`src/rtl/mem_port_arbiter.sv`:
```
// Two-client acquire arbiter with burst locking and per-client
// outstanding-transaction limits; grants are routed back by xact_id[2].
module mem_port_arbiter #(
    parameter int NBEATS    = 4,
    parameter int MAX_OUTST = 4
) (
    input  logic         clk,
    input  logic         reset,

    input  logic         c0_acq_valid,
    output logic         c0_acq_ready,
    input  logic [25:0]  c0_acq_addr_block,
    input  logic [1:0]   c0_acq_xact_id,
    input  logic [1:0]   c0_acq_addr_beat,
    input  logic         c0_acq_builtin,
    input  logic [2:0]   c0_acq_a_type,
    input  logic         c0_acq_has_data,
    input  logic [127:0] c0_acq_data,

    input  logic         c1_acq_valid,
    output logic         c1_acq_ready,
    input  logic [25:0]  c1_acq_addr_block,
    input  logic [1:0]   c1_acq_xact_id,
    input  logic [1:0]   c1_acq_addr_beat,
    input  logic         c1_acq_builtin,
    input  logic [2:0]   c1_acq_a_type,
    input  logic         c1_acq_has_data,
    input  logic [127:0] c1_acq_data,

    output logic         mem_acq_valid,
    input  logic         mem_acq_ready,
    output logic [25:0]  mem_acq_addr_block,
    output logic [2:0]   mem_acq_xact_id,
    output logic [1:0]   mem_acq_addr_beat,
    output logic         mem_acq_builtin,
    output logic [2:0]   mem_acq_a_type,
    output logic         mem_acq_has_data,
    output logic [127:0] mem_acq_data,

    input  logic         mem_gnt_valid,
    output logic         mem_gnt_ready,
    input  logic [2:0]   mem_gnt_xact_id,
    input  logic [1:0]   mem_gnt_addr_beat,
    input  logic [3:0]   mem_gnt_g_type,
    input  logic         mem_gnt_has_data,
    input  logic [127:0] mem_gnt_data,

    output logic         c0_gnt_valid,
    input  logic         c0_gnt_ready,
    output logic [1:0]   c0_gnt_xact_id,
    output logic [1:0]   c0_gnt_addr_beat,
    output logic [3:0]   c0_gnt_g_type,
    output logic [127:0] c0_gnt_data,

    output logic         c1_gnt_valid,
    input  logic         c1_gnt_ready,
    output logic [1:0]   c1_gnt_xact_id,
    output logic [1:0]   c1_gnt_addr_beat,
    output logic [3:0]   c1_gnt_g_type,
    output logic [127:0] c1_gnt_data,

    output logic [2:0]   c0_outst,
    output logic [2:0]   c1_outst
);

    localparam logic [1:0] LAST_BEAT = 2'(NBEATS - 1);
    localparam logic [2:0] MAX_O     = 3'(MAX_OUTST);

    typedef enum logic [1:0] {
        IDLE,
        LOCK0,
        LOCK1
    } state_t;

    state_t     state_q, state_d;
    logic [1:0] beat_q, beat_d;
    logic       rr_last_q, rr_last_d;
    logic       hold_q, hold_d;
    logic       hold_sel_q, hold_sel_d;
    logic [2:0] c0_outst_q, c0_outst_d;
    logic [2:0] c1_outst_q, c1_outst_d;

    logic locked, lock_id;
    logic elig0, elig1, cand0, cand1;
    logic sel, sel_act, sel_valid, sel_has_data;
    logic acq_hs, first_hs, final_hs;
    logic gnt_dest, gnt_hs, gnt_last;

    function automatic logic [2:0] next_cnt(
        input logic [2:0] cnt,
        input logic       inc,
        input logic       dec
    );
        logic [2:0] res;
        res = cnt;
        if (inc && !dec) begin
            res = cnt + 3'd1;
        end else if (dec && !inc && cnt != 3'd0) begin
            res = cnt - 3'd1;
        end
        return res;
    endfunction

    // Client selection: a lock or a stalled offer pins the choice
    always_comb begin
        locked  = (state_q != IDLE);
        lock_id = (state_q == LOCK1);
        elig0   = (c0_outst_q < MAX_O) || (state_q == LOCK0);
        elig1   = (c1_outst_q < MAX_O) || (state_q == LOCK1);
        cand0   = c0_acq_valid && elig0;
        cand1   = c1_acq_valid && elig1;
        sel     = 1'b0;
        sel_act = 1'b0;
        if (locked) begin
            sel     = lock_id;
            sel_act = 1'b1;
        end else if (hold_q) begin
            sel     = hold_sel_q;
            sel_act = 1'b1;
        end else if (cand0 && cand1) begin
            sel     = ~rr_last_q;
            sel_act = 1'b1;
        end else if (cand1) begin
            sel     = 1'b1;
            sel_act = 1'b1;
        end else begin
            sel     = 1'b0;
            sel_act = cand0;
        end
    end

    always_comb begin
        sel_valid    = sel ? c1_acq_valid : c0_acq_valid;
        sel_has_data = sel ? c1_acq_has_data : c0_acq_has_data;

        mem_acq_valid      = !reset && sel_act && sel_valid;
        mem_acq_addr_block = sel ? c1_acq_addr_block : c0_acq_addr_block;
        mem_acq_xact_id    = {sel, sel ? c1_acq_xact_id : c0_acq_xact_id};
        mem_acq_addr_beat  = sel ? c1_acq_addr_beat : c0_acq_addr_beat;
        mem_acq_builtin    = sel ? c1_acq_builtin : c0_acq_builtin;
        mem_acq_a_type     = sel ? c1_acq_a_type : c0_acq_a_type;
        mem_acq_has_data   = sel_has_data;
        mem_acq_data       = sel ? c1_acq_data : c0_acq_data;

        c0_acq_ready = !reset && sel_act && !sel
                       && mem_acq_ready && elig0;
        c1_acq_ready = !reset && sel_act && sel
                       && mem_acq_ready && elig1;

        acq_hs   = mem_acq_valid && mem_acq_ready;
        first_hs = acq_hs && !locked;
        final_hs = acq_hs && (locked ? (beat_q == LAST_BEAT)
                                     : !sel_has_data);
    end

    always_comb begin
        gnt_dest      = mem_gnt_xact_id[2];
        mem_gnt_ready = !reset
                        && (gnt_dest ? c1_gnt_ready : c0_gnt_ready);
        c0_gnt_valid  = !reset && mem_gnt_valid && !gnt_dest;
        c1_gnt_valid  = !reset && mem_gnt_valid && gnt_dest;

        c0_gnt_xact_id   = mem_gnt_xact_id[1:0];
        c0_gnt_addr_beat = mem_gnt_addr_beat;
        c0_gnt_g_type    = mem_gnt_g_type;
        c0_gnt_data      = mem_gnt_data;
        c1_gnt_xact_id   = mem_gnt_xact_id[1:0];
        c1_gnt_addr_beat = mem_gnt_addr_beat;
        c1_gnt_g_type    = mem_gnt_g_type;
        c1_gnt_data      = mem_gnt_data;

        gnt_hs   = mem_gnt_valid && mem_gnt_ready;
        gnt_last = gnt_hs && (!mem_gnt_has_data
                              || mem_gnt_addr_beat == LAST_BEAT);
    end

    always_comb begin
        state_d    = state_q;
        beat_d     = beat_q;
        rr_last_d  = rr_last_q;
        hold_d     = mem_acq_valid && !mem_acq_ready && !locked;
        hold_sel_d = sel;

        if (acq_hs) begin
            if (!locked) begin
                if (sel_has_data) begin
                    state_d = sel ? LOCK1 : LOCK0;
                    beat_d  = beat_q + 2'd1;
                end
            end else if (beat_q == LAST_BEAT) begin
                state_d = IDLE;
                beat_d  = 2'd0;
            end else begin
                beat_d = beat_q + 2'd1;
            end
        end

        if (final_hs) begin
            rr_last_d = sel;
        end

        c0_outst_d = next_cnt(c0_outst_q,
                              first_hs && !sel,
                              gnt_last && !gnt_dest);
        c1_outst_d = next_cnt(c1_outst_q,
                              first_hs && sel,
                              gnt_last && gnt_dest);
    end

    always_ff @(posedge clk) begin
        if (reset) begin
            state_q    <= IDLE;
            beat_q     <= 2'd0;
            rr_last_q  <= 1'b1;
            hold_q     <= 1'b0;
            hold_sel_q <= 1'b0;
            c0_outst_q <= 3'd0;
            c1_outst_q <= 3'd0;
        end else begin
            state_q    <= state_d;
            beat_q     <= beat_d;
            rr_last_q  <= rr_last_d;
            hold_q     <= hold_d;
            hold_sel_q <= hold_sel_d;
            c0_outst_q <= c0_outst_d;
            c1_outst_q <= c1_outst_d;
        end
    end

    assign c0_outst = c0_outst_q;
    assign c1_outst = c1_outst_q;

endmodule

```
`config.mk`:
```
export PLATFORM = asap7
export DESIGN_NAME = mem_port_arbiter
export DESIGN_NICKNAME = d
export VERILOG_FILES = /design/src/rtl/mem_port_arbiter.sv
export SDC_FILE = /design/constraint.sdc
export NUM_CORES = 1
export LEC_CHECK = 0
export BUFFER_PORTS_ARGS = -buffer_cell BUFx2_ASAP7_75t_R
export CAP_MARGIN = 10
export CORE_AREA = 1.5 1.5 30 30.2
export CORNER = TC
export DETAILED_ROUTE_END_ITERATION = 6
export DIE_AREA = 0 0 31.5 31.7
export REMOVE_ABC_BUFFERS = 1
export SLEW_MARGIN = 0
export SYNTH_ARGS = -nofsm -noshare
export SYNTH_HDL_FRONTEND = slang
export SYNTH_SLANG_ARGS = --single-unit
export TNS_END_PERCENT = 1
```
`constraint.sdc`:
```
# times in ps, capacitances in fF
create_clock -name clk -period 525 [get_ports clk]
set_input_delay 26.25 -clock clk [delete_from_list [all_inputs] [get_ports clk]]
set_output_delay 26.25 -clock clk [all_outputs]
set_load 0.5 [all_outputs]
```
==> impl_results.md, run 1 <==
* Worst setup margin at 22.78 ps
* Slew Viols, Final at 0
* Pwr per Cell Area at 3804 nW/µm²
* Clock Tree Root: BUFx8
* Clock transition at path regs at 13 ps
* Type of the worst setup path: register to primary output
* Pleak at 75.04 nW
* Die X at 31.50 µm
* GRT busiest layer: M5
* # IOs at 920
* Total number of vias at 8,145
* Fin. Hold Viols at 0
* WHS at 6.458 ps
* I/O Buffers at 517
* Final Cell Area at 89.55 µm²
* Gr ovfl total at 0
* M3 GRT Util at 8.162%
* Arr. time, crit path at 476 ps
* Outcome: finished clean
* TritonCTS clock tree: built
* WL/cell at 8.872 µm
* Number of synthesized register bits at 13
* Synthesis-to-layout area growth at 36.70%
* H-Tree Depth at 1
* Initial Util at 8.120%
* Routed Antenna Nets at 0
* CTS Buf Count at 3
* Min cycle time layout at 502.2 ps
* Drt drc at 0
* Clk sinks at 13
* Final-layout fill cell count at 3,280
* Sequential share of the synthesized area at 5.787%
* Row count at 105
* Yosys warns at 1
* Detailed placement HPWL at 10,340 µm
* RSZ-0062 raised after global routing: false
* # diodes at 0
* Final number of setup-violating endpoints at 0
* Footprint of the multi-input gates at 37.73 µm²
* Gp weighted congestion at 0.6982
* Mapped Area at 65.51 µm²
* Largest net degree at the start of global routing at 82
* Core outline area at 806.8 µm²
* Mapped Cells at 762
* Worst-path fanout max at 81
* Clk_skew at 1.760 ps
* DIE HEIGHT at 31.70 µm
* CP most frequent cell: AO21x1
* Critical-path top delay cell: DFFHQNx1
* Placed Area at 88.84 µm²
* Share of layout cells above drive strength 1 at 73.98%
* Syn_area_per_cell at 0.08597 µm²
* Max transition margin at 41.37%
* Worst skew pair latency at 44 ps
* NumNets Final at 1,450
* First-pass GRT wire length at 12,430 µm
* Startpoint class of the critical path: register
* CTS Buffer Depth at 2
* Sequential standard cell area at 3.791 µm²
* Routed WL at 10,990 µm
* Final period util at 95.66%
* Detailed router's first-iteration violation count at 147
* Worst-path cell chain: INVx1, AO21x1, OA211x2, OAI21x1, BUFx10, BUFx12f, AND2x2, AO21x1, BUFx2
* GRT Overall Usage at 12.58%
* Drt first pass iters at 4
* Via-to-Cell Ratio at 6.574
* Place WS at 81.29 ps
* Die area at 998.6 µm²
* Achievable Freq at 1.991 GHz
* Peak per-stage delay on the critical path at 65 ps
* Distinct cells, synth at 31
* Worst Path Required at 499 ps
* Crit path capture type: primary output
* Slew @ Worst Pin at 187.6 ps
* VDD IR max at 0.9918 mV
* Total of max-cap violations at 0
* Hold Crit Class: input pin to register
* Crit path buf inv count at 4
* M2 Use GR at 10.07%
* CP delay by family, top: compound AO/OA/AOI/OAI gates
* Global Route M4 Usage at 17.61%
* Vias in the first global route at 7,138
==> routing by layer <==
layer	routed length, µm	vias up
M7	131	-
M6	738	27
M5	4058	145
M4	2802	797
M3	1662	1100
M2	1598	3455
M1	-	2621
==> report_power, final <==
| part | total (mW) | internal (mW) | switching [mW] |
|---|---|---|---|
| combinational | 0.274 | 0.160 | 0.114 |
| sequential | 0.0345 | 0.0326 | 0.00192 |
| clock | 0.0320 | 0.0212 | 0.0107 |
| total | 0.341 | 0.214 | 0.127 |
==> registers in the layout, indices dropped and copies added, names as in the netlist <==
signal,flops
c0_outst,3
c1_outst,3
beat_q,2
state_q,2
hold_q,1
hold_sel_q,1
rr_last_q,1
==> cells by family (layout without fill, tap and decap cells) <==
family	count (synthesis)	in the layout	share of synthesized area [%]
AOI/OAI and AO/OA	199	199	27.87
xor gates and xnor gates	1	1	0.2448
adders and majority gates	1	1	0.3116
buffers and inverters	334	548	36.61
DFF	13	13	5.787
and+or+nand+nor	214	214	29.18
==> what timing repair did <==
item / CTS / global route
setup buffers: 0 / 0
gates resized for setup: 0 / 2
setup endpoints to repair: 0 / 21
hold buffers: 0 / 0
==> per-stage QoR <==
| step | setup TNS, ps | util (%) | cells | power [mW] |
|---|---|---|---|---|
| floorplan | -129906 | - | 447 | 0.1782 |
| global placement | 0 | 11.01 | 1235 | 0.3137 |
| detailed placement | 0 | 11.01 | 1235 | 0.3133 |
| CTS | 0 | 11.09 | 1239 | 0.3453 |
| global route | 0 | 11.10 | 1239 | 0.3593 |
| finish | 0 | 11.10 | 1239 | 0.3406 |
==> synthesized netlist by cell type <==
library cell	n	area share [%]
AND4x1	5	0.78
AO32x1	1	0.18
AO22x1	1	0.20
FAx1	1	0.31
OR4x2	1	0.18
NOR3x1	3	0.73
AOI21x1	4	0.71
AOI211x1	2	0.53
NAND2x1	8	1.1
NOR2x1	5	0.67
BUFx6f	1	0.22
AND3x1	8	1.1
OR2x2	5	0.67
OR3x1	3	0.40
INVx2	2	0.18
AO21x2	1	0.16
AND2x2	172	23
AO21x1	175	23
BUFx2	310	34
OA21x2	7	1.1
OA211x2	1	0.18
BUFx3	3	0.40
INVx1	17	1.1
AO33x2	1	0.22
OR4x1	3	0.47
OAI21x1	5	0.89
BUFx4f	1	0.18
OR5x1	1	0.18
OA31x2	1	0.33
XNOR2x2	1	0.24
DFFHQNx1	13	5.8
==> area by class of cell <==
cell class,count,area share [%]
Inverter,19,1.009
Timing Repair Buffer,525,43.39
Tap cell,263,8.564
Sequential cell,13,4.233
Clock buffer,4,0.6675
Multi-Input combinational cell,415,42.14
==> placed cells by master, fill, tap and decap left out, types with 2 or more instances in the layout <==
cell / n
BUFx2: 518
AO21x1: 175
AND2x2: 172
INVx1: 16
DFFHQNx1: 13
NAND2x1: 8
AND3x1: 8
OA21x2: 7
OR2x2: 5
NOR2x1: 5
OAI21x1: 5
AND4x1: 5
AOI21x1: 4
BUFx3: 4
NOR3x1: 3
OR4x1: 3
OR3x1: 3
BUFx8: 3
INVx2: 2
AOI211x1: 2
BUFx10: 2
==> final timing paths <==
check | slack (ps) | startpoint | depth (start not counted) | endpoint
max reg2reg | 103 | state_q[1] | 12 | c0_outst[2]
min | 6 | reset | 2 | c1_outst[0]
min reg2reg | 53 | rr_last_q | 1 | rr_last_q
max | 23 | state_q[1] | 9 | mem_acq_data[29]
Note: power is estimated with default switching activity, not from simulation.
==> run 2: changes to the inputs <==
--- a/config.mk
+++ b/config.mk
@@ -5,12 +5,13 @@
 export SDC_FILE = /design/constraint.sdc
 export NUM_CORES = 1
 export LEC_CHECK = 0
+export ABC_AREA = 1
 export BUFFER_PORTS_ARGS = -buffer_cell BUFx2_ASAP7_75t_R
 export CAP_MARGIN = 10
-export CORE_AREA = 1.5 1.5 30 30.2
+export CORE_AREA = 1.5 1.5 30.1 30.3
 export CORNER = TC
 export DETAILED_ROUTE_END_ITERATION = 6
-export DIE_AREA = 0 0 31.5 31.7
+export DIE_AREA = 0 0 31.6 31.8
 export REMOVE_ABC_BUFFERS = 1
 export SLEW_MARGIN = 0
 export SYNTH_ARGS = -nofsm -noshare
==> run 2 against run 1 <==
- the run now ends with slew limit unresolved
- register-to-register slack better by 7 ps
- cell count up 1.9%
- core utilization up 0.10 points
- count of clock-buffer cells in the layout unchanged
- critical endpoint is now mem_acq_data[42]
- largest cell class unchanged
- largest power group unchanged
==> impl_results.md, run 2 <==
* Placed Cells at 1,258
* Pleak at 76.14 nW
* NumNets Final at 1,470
* Place WS at 105.8 ps
* Mapped Area at 68.19 µm²
* WL/cell at 7.897 µm
* Arr. time, crit path at 471 ps
* Gp weighted congestion at 0.6252
* R2R Path Start: state_q[0]
* Gr ovfl total at 0
* Slew @ Worst Pin at 344.3 ps
* Row count at 106
* Slew Viols, Final at 34
* Routed WL at 9966 µm
* Distinct cells, synth at 22
* Leading area contributor after synthesis: BUFx2
* Yosys warns at 1
* # diodes at 0
* Most common cell in the netlist: BUFx2
* Final period util at 94.74%
* Initial Util at 8.341%
* Max transition margin at -7.608%
* Area contributors post-synth: BUFx2 35%, AO21x1 22%, AND3x1 22%, DFFHQNx1 5.6%, AOI21x1 2.4%
* Clk_skew at 1.241 ps
* Share of layout cells above drive strength 1 at 55.72%
* Routed Antenna Nets at 0
* Detailed router's first-iteration violation count at 247
* Synth cell count leaders: 328 x BUFx2, 169 x AO21x1, 168 x AND3x1
* Total number of vias at 8,736
* Most frequent cells in the layout: 518 x BUFx2, 169 x AO21x1, 168 x AND3x1
* VDD IR max at 1.379 mV
* GRT Overall Usage at 11.20%
* Synthesis-to-layout area growth at 34.29%
* Worst-path fanout max at 52
* H-Tree Depth at 1
* Design Power at 0.3247 mW
* CP Launch Point: state_q[0]
* Xor-xnor portion of the synthesized cell area at 0%
* Outcome: complete, but fails checks
* Core outline area at 817.6 µm²
* Hold Crit Class: input pin to register
* Startpoint class of the critical path: register
* Die area at 1005 µm²
* Worst setup margin at 27.61 ps
* CTS Buf Count at 3
* Achievable Freq at 2.010 GHz
* DIE HEIGHT at 31.80 µm
* TritonCTS clock tree: built
* Via-to-Cell Ratio at 6.922
* Largest net degree at the start of global routing at 93
* CTS resizes at 0
* Worst-case reg-to-reg path depth at 15
* Detailed placement HPWL at 9187 µm
* Total of max-cap violations at 0
* Final number of setup-violating endpoints at 0
* Syn_area_per_cell at 0.08599 µm²
* Post-synthesis simple-gate area fraction at 29.55%
* Drt first pass iters at 4
* Post-synthesis compound-gate area fraction at 27.20%
* Worst skew pair latency at 43 ps
* R2r endpoint: c0_outst[2]
* Fin. Hold Viols at 0
* M2 Use GR at 10.10%
* Global Route M4 Usage at 17.38%
* Non-filler instance count after layout at 1,262
* Crit path capture type: primary output
* Vias in the first global route at 7,386
* GRT busiest layer: M5
* Type of the worst setup path: register to primary output
* First-pass GRT wire length at 11,320 µm
* Post-synth ARST share at 0%
* Leading cell type in the layout, fill and taps excluded: BUFx2
* Drt drc at 0
* Pwr per Cell Area at 3545 nW/µm²
* Min cycle time layout at 497.4 ps
* Clock transition at path regs at 13 ps
* Internal Power at 0.1976 mW
* # IOs at 920
* Clock power frac at 9.9%
* Setup bufs post-CTS at 0
* M3 GRT Util at 6.883%
* RSZ-0062 raised after global routing: false
* Die X at 31.60 µm
* Clock Tree Root: BUFx8
* Net switching power at 0.1270 mW
* Flop2flop setup slack at 110 ps
* Number of synthesized register bits at 13
* # hold bufs at CTS at 0
* Largest family of logic cells by synthesized area: buffers and inverters
* Clk sinks at 13
* I/O Buffers at 517
* Seq pwr share at 10.5%
* CP endpoint: mem_acq_data[42]
* Synth top area share at 35.07%
* Worst Path Required at 499 ps
* CTS Buffer Depth at 2
* Main synth FF type: DFFHQNx1
* Sw frac at 39.11%
* Sequential share of the synthesized area at 5.559%
* Comb pwr share at 79.6%
* Mapped Cells at 793
* Failing checks: slew limit
* Adder-cell share of the synthesized area at 0.2993%
[run 2: cell count changes in the layout (fill, tap and decap cells not counted), moves of 5 or more]
cell and change:
NAND2x2 +5, AO21x1 -6, NAND3x1 +5, NOR2x1 +12, OR2x2 -5, OAI21x1 +8
INVx1 +8, AND3x1 +160, AOI21x1 +10, AND2x2 -169
[run 2: routing by layer]
metal  share of wire [%]  up-vias  routed length [µm]
M1                     -     2807                   -
M2                    16     3756                1563
M3                    15     1153                1463
M4                    29      801                2852
M5                    33      183                3305
M6                   6.6       36                 660
M7                   1.2        -                 120
[run 2: per-stage QoR]
step	area, µm²	hold slack [ps]	utilization, %	setup TNS [ps]
3_3_place_gp	90.98	53.27	11.13	0
5_1_grt	91.58	8.421	11.20	0
3_5_place_dp	90.98	53.27	11.13	0
6_report	91.58	6.615	11.20	0
2_1_floorplan	44.05	20.96	-	-214372
4_1_cts	91.58	6.618	11.20	0
[run 2: cell families (layout without fill, tap and decap cells)]
family          count (synthesis)  count (layout)
compound gates                202             202
fa+ha+maj                       1               1
buf+inv                       359             562
simple gates                  218             218
flops                          13              13
[run 2: final cells by class]
type	count	area, µm²
clock buffer	4	0.5978
tap	266	7.757
sequential	13	3.820
inverter	29	1.356
timing repair buffer	529	39.15
fill	3273	726.0
multi-input combinational	421	38.90
[run 2: critical path, cell delays in order, from the launching register on]
cell and delay [ps]:
DFFHQNx3 84, INVx3 21, OAI21x1 16, NAND3x1 19
OAI21x1 29, NAND2x1 49, BUFx10 44, BUFx3 59
AO21x1 29, BUFx2 20
[run 2: power by group through the flow]
| stage | sequential [mW] | combinational (mW) | clock (mW) |
|---|---|---|---|
| final | 0.0342 | 0.258 | 0.0322 |
| after global routing | 0.0342 | 0.271 | 0.0336 |
| after CTS | 0.0341 | 0.258 | 0.0324 |
| after detailed placement | 0.0350 | 0.258 | 0 |
| after global placement | 0.0350 | 0.258 | 0 |
| after floorplan | 0.0383 | 0.135 | 0 |
[run 2: how the worst min path moves through the flow]
stage | startpoint | end | slack (ps) | depth (start not counted)
after global routing | reset | state_q[0] | 8 | 2
after detailed placement | mem_gnt_data[0] | c0_gnt_data[0] | 53 | 0
after floorplan | reset | state_q[0] | 21 | 1
after CTS | reset | state_q[0] | 7 | 2
after global placement | mem_gnt_data[0] | c0_gnt_data[0] | 53 | 0
final | reset | state_q[0] | 7 | 2
==> run 3: changes to the inputs <==
--- a/config.mk
+++ b/config.mk
@@ -8,10 +8,10 @@
 export ABC_AREA = 1
 export BUFFER_PORTS_ARGS = -buffer_cell BUFx2_ASAP7_75t_R
 export CAP_MARGIN = 10
-export CORE_AREA = 1.5 1.5 30.1 30.3
+export CORE_AREA = 1.5 1.5 30 30.2
 export CORNER = TC
 export DETAILED_ROUTE_END_ITERATION = 6
-export DIE_AREA = 0 0 31.6 31.8
+export DIE_AREA = 0 0 31.5 31.7
 export REMOVE_ABC_BUFFERS = 1
 export SLEW_MARGIN = 0
 export SYNTH_ARGS = -nofsm -noshare
==> constraint.sdc (replaced) <==
# times in ps, capacitances in fF
create_clock -name clk -period 630 [get_ports clk]
set_input_delay 31.5 -clock clk [delete_from_list [all_inputs] [get_ports clk]]
set_output_delay 31.5 -clock clk [all_outputs]
set_load 0.5 [all_outputs]
==> run 3 against run 2 <==
- the run now ends clean
- worst setup slack gained 110 ps
- die area shrank 0.63%
- clock power shrank 17%
- critical path type unchanged
- critical endpoint is now mem_acq_data[47]
==> impl_results.md, run 3 (synthesis gave the netlist of run 2 again) <==
* Worst-case reg-to-reg path depth at 15
* CP Launch Point: state_q[0]
* I/O Buffers at 517
* DIE HEIGHT at 31.70 µm
* Gr ovfl total at 0
* Routed M3 length at 1466 µm
* Place WS at 176.5 ps
* H-Tree Depth at 1
* M2 wire length at 1426 µm
* CTS Buffer Depth at 2
* Gp weighted congestion at 0.6336
* Arr. time, crit path at 462 ps
* Clock transition at path regs at 13 ps
* # IOs at 920
* Final number of setup-violating endpoints at 0
* Placed Area at 90.40 µm²
* Achievable Freq at 2.028 GHz
* Largest net degree at the start of global routing at 156
* RSZ-0062 raised after global routing: false
* HP Start: reset
* # diodes at 0
* Routed Antenna Nets at 0
* Initial Util at 8.452%
* Vias in the first global route at 7,329
* Type of the worst setup path: register to primary output
* Die area at 998.6 µm²
* Setup bufs post-CTS at 0
* GRT Overall Usage at 9.887%
* R2R Path Start: state_q[0]
* Clk_skew at 1.033 ps
* Pwr per Cell Area at 2907 nW/µm²
* Synthesis-to-layout area growth at 34.72%
* Final period util at 78.29%
* Via-to-Cell Ratio at 6.820
* Core outline area at 806.8 µm²
* Clock Tree Root: BUFx8
* # hold bufs at CTS at 0
* WL M4 at 2641 µm
* Slew Viols, Final at 0
* Final-layout fill cell count at 3,230
* Die X at 31.50 µm
* Final Cell Area at 91.87 µm²
* Routed WL at 8740 µm
* Total of max-cap violations at 0
* CTS Buf Count at 3
* Worst Path Required at 599 ps
* Fin. Hold Viols at 0
* Leading cell type in the layout, fill and taps excluded: BUFx2
* VDD IR max at 0.8984 mV
* Worst setup margin at 136.8 ps
* Pleak at 77.53 nW
* Clk sinks at 13
* Detailed router's first-iteration violation count at 248
* CTS resizes at 0
* Worst skew pair latency at 43 ps
* Hold Crit Class: input pin to register
* Worst-path fanout max at 59
* Outcome: finished clean
* NumNets Final at 1,467
* First-pass GRT wire length at 10,160 µm
* Total number of vias at 8,566
* Drt drc at 0
* Detailed placement HPWL at 7917 µm
* Slew @ Worst Pin at 180.2 ps
* WL/cell at 6.959 µm
* Max transition margin at 43.69%
* Hold Path Stages at 2
* Drt first pass iters at 4
* Most frequent cells in the layout: 518 x BUFx2, 169 x AO21x1, 168 x AND3x1
* Startpoint class of the critical path: register
* Crit path capture type: primary output
* TritonCTS clock tree: built
* Share of layout cells above drive strength 1 at 55.59%
* Min cycle time layout at 493.2 ps
* Row count at 105
==> run 3: cell count changes in the layout (fill, tap and decap cells not counted), sizes merged <==
| cell | delta |
|---|---|
| BUF | -3 |
==> run 3: path summary, 6_finish.rpt <==
kind / to / slack (ps)
max: mem_acq_data[47] / 137
min: state_q[0] / 17
max reg2reg: c0_outst[2] / 184
min reg2reg: beat_q[1] / 72
==> run 3: layout make-up <==
class                   instances  area [µm²]  share of cell area, %
clock buffers                   4      0.5978                 0.6507
repair buffers                526       39.53                  43.02
multi-input cells             421       38.90                  42.34
flip-flops and latches         13       3.820                  4.158
well taps                     263       7.669                  8.348
inverters                      29       1.356                  1.476
==> run 3: metal layers <==
layer	vias up	GRT usage, %
M1	2800	-
M6	6	9.528
M3	1188	7.214
M4	714	16.21
M5	176	15.13
M7	-	0
M2	3682	9.076
==> run 3: stage by stage <==
step / setup TNS [ps] / utilization [%] / cells / hold WS, ps / power (mW)
after global placement: 0 / 11.20 / 1250 / 63.68 / 0.2409
after global routing: 0 / 11.39 / 1256 / 18.74 / 0.2805
after detailed placement: 0 / 11.20 / 1250 / 63.68 / 0.2411
final: 0 / 11.39 / 1256 / 16.71 / 0.2670
after CTS: 0 / 11.28 / 1254 / 16.41 / 0.2683
after floorplan: -196348 / - / 463 / 26.21 / 0.1443
==> run 3: power by group <==
group          total, mW  leakage [nW]  internal, mW  switching (mW)
combinational      0.212          73.8         0.120          0.0920
clock             0.0266         0.784        0.0177         0.00894
sequential        0.0287          2.97        0.0268         0.00185
total              0.267          77.5         0.164           0.103
==> run 3: worst max-delay path, stage by stage (launching register included) <==
cell and delay (ps):
DFFHQNx3 95, INVx3 24, OAI21x1 17, NAND3x1 18
OAI21x1 23, NAND2x1 77, BUFx6f 48, AO21x1 39
BUFx2 19
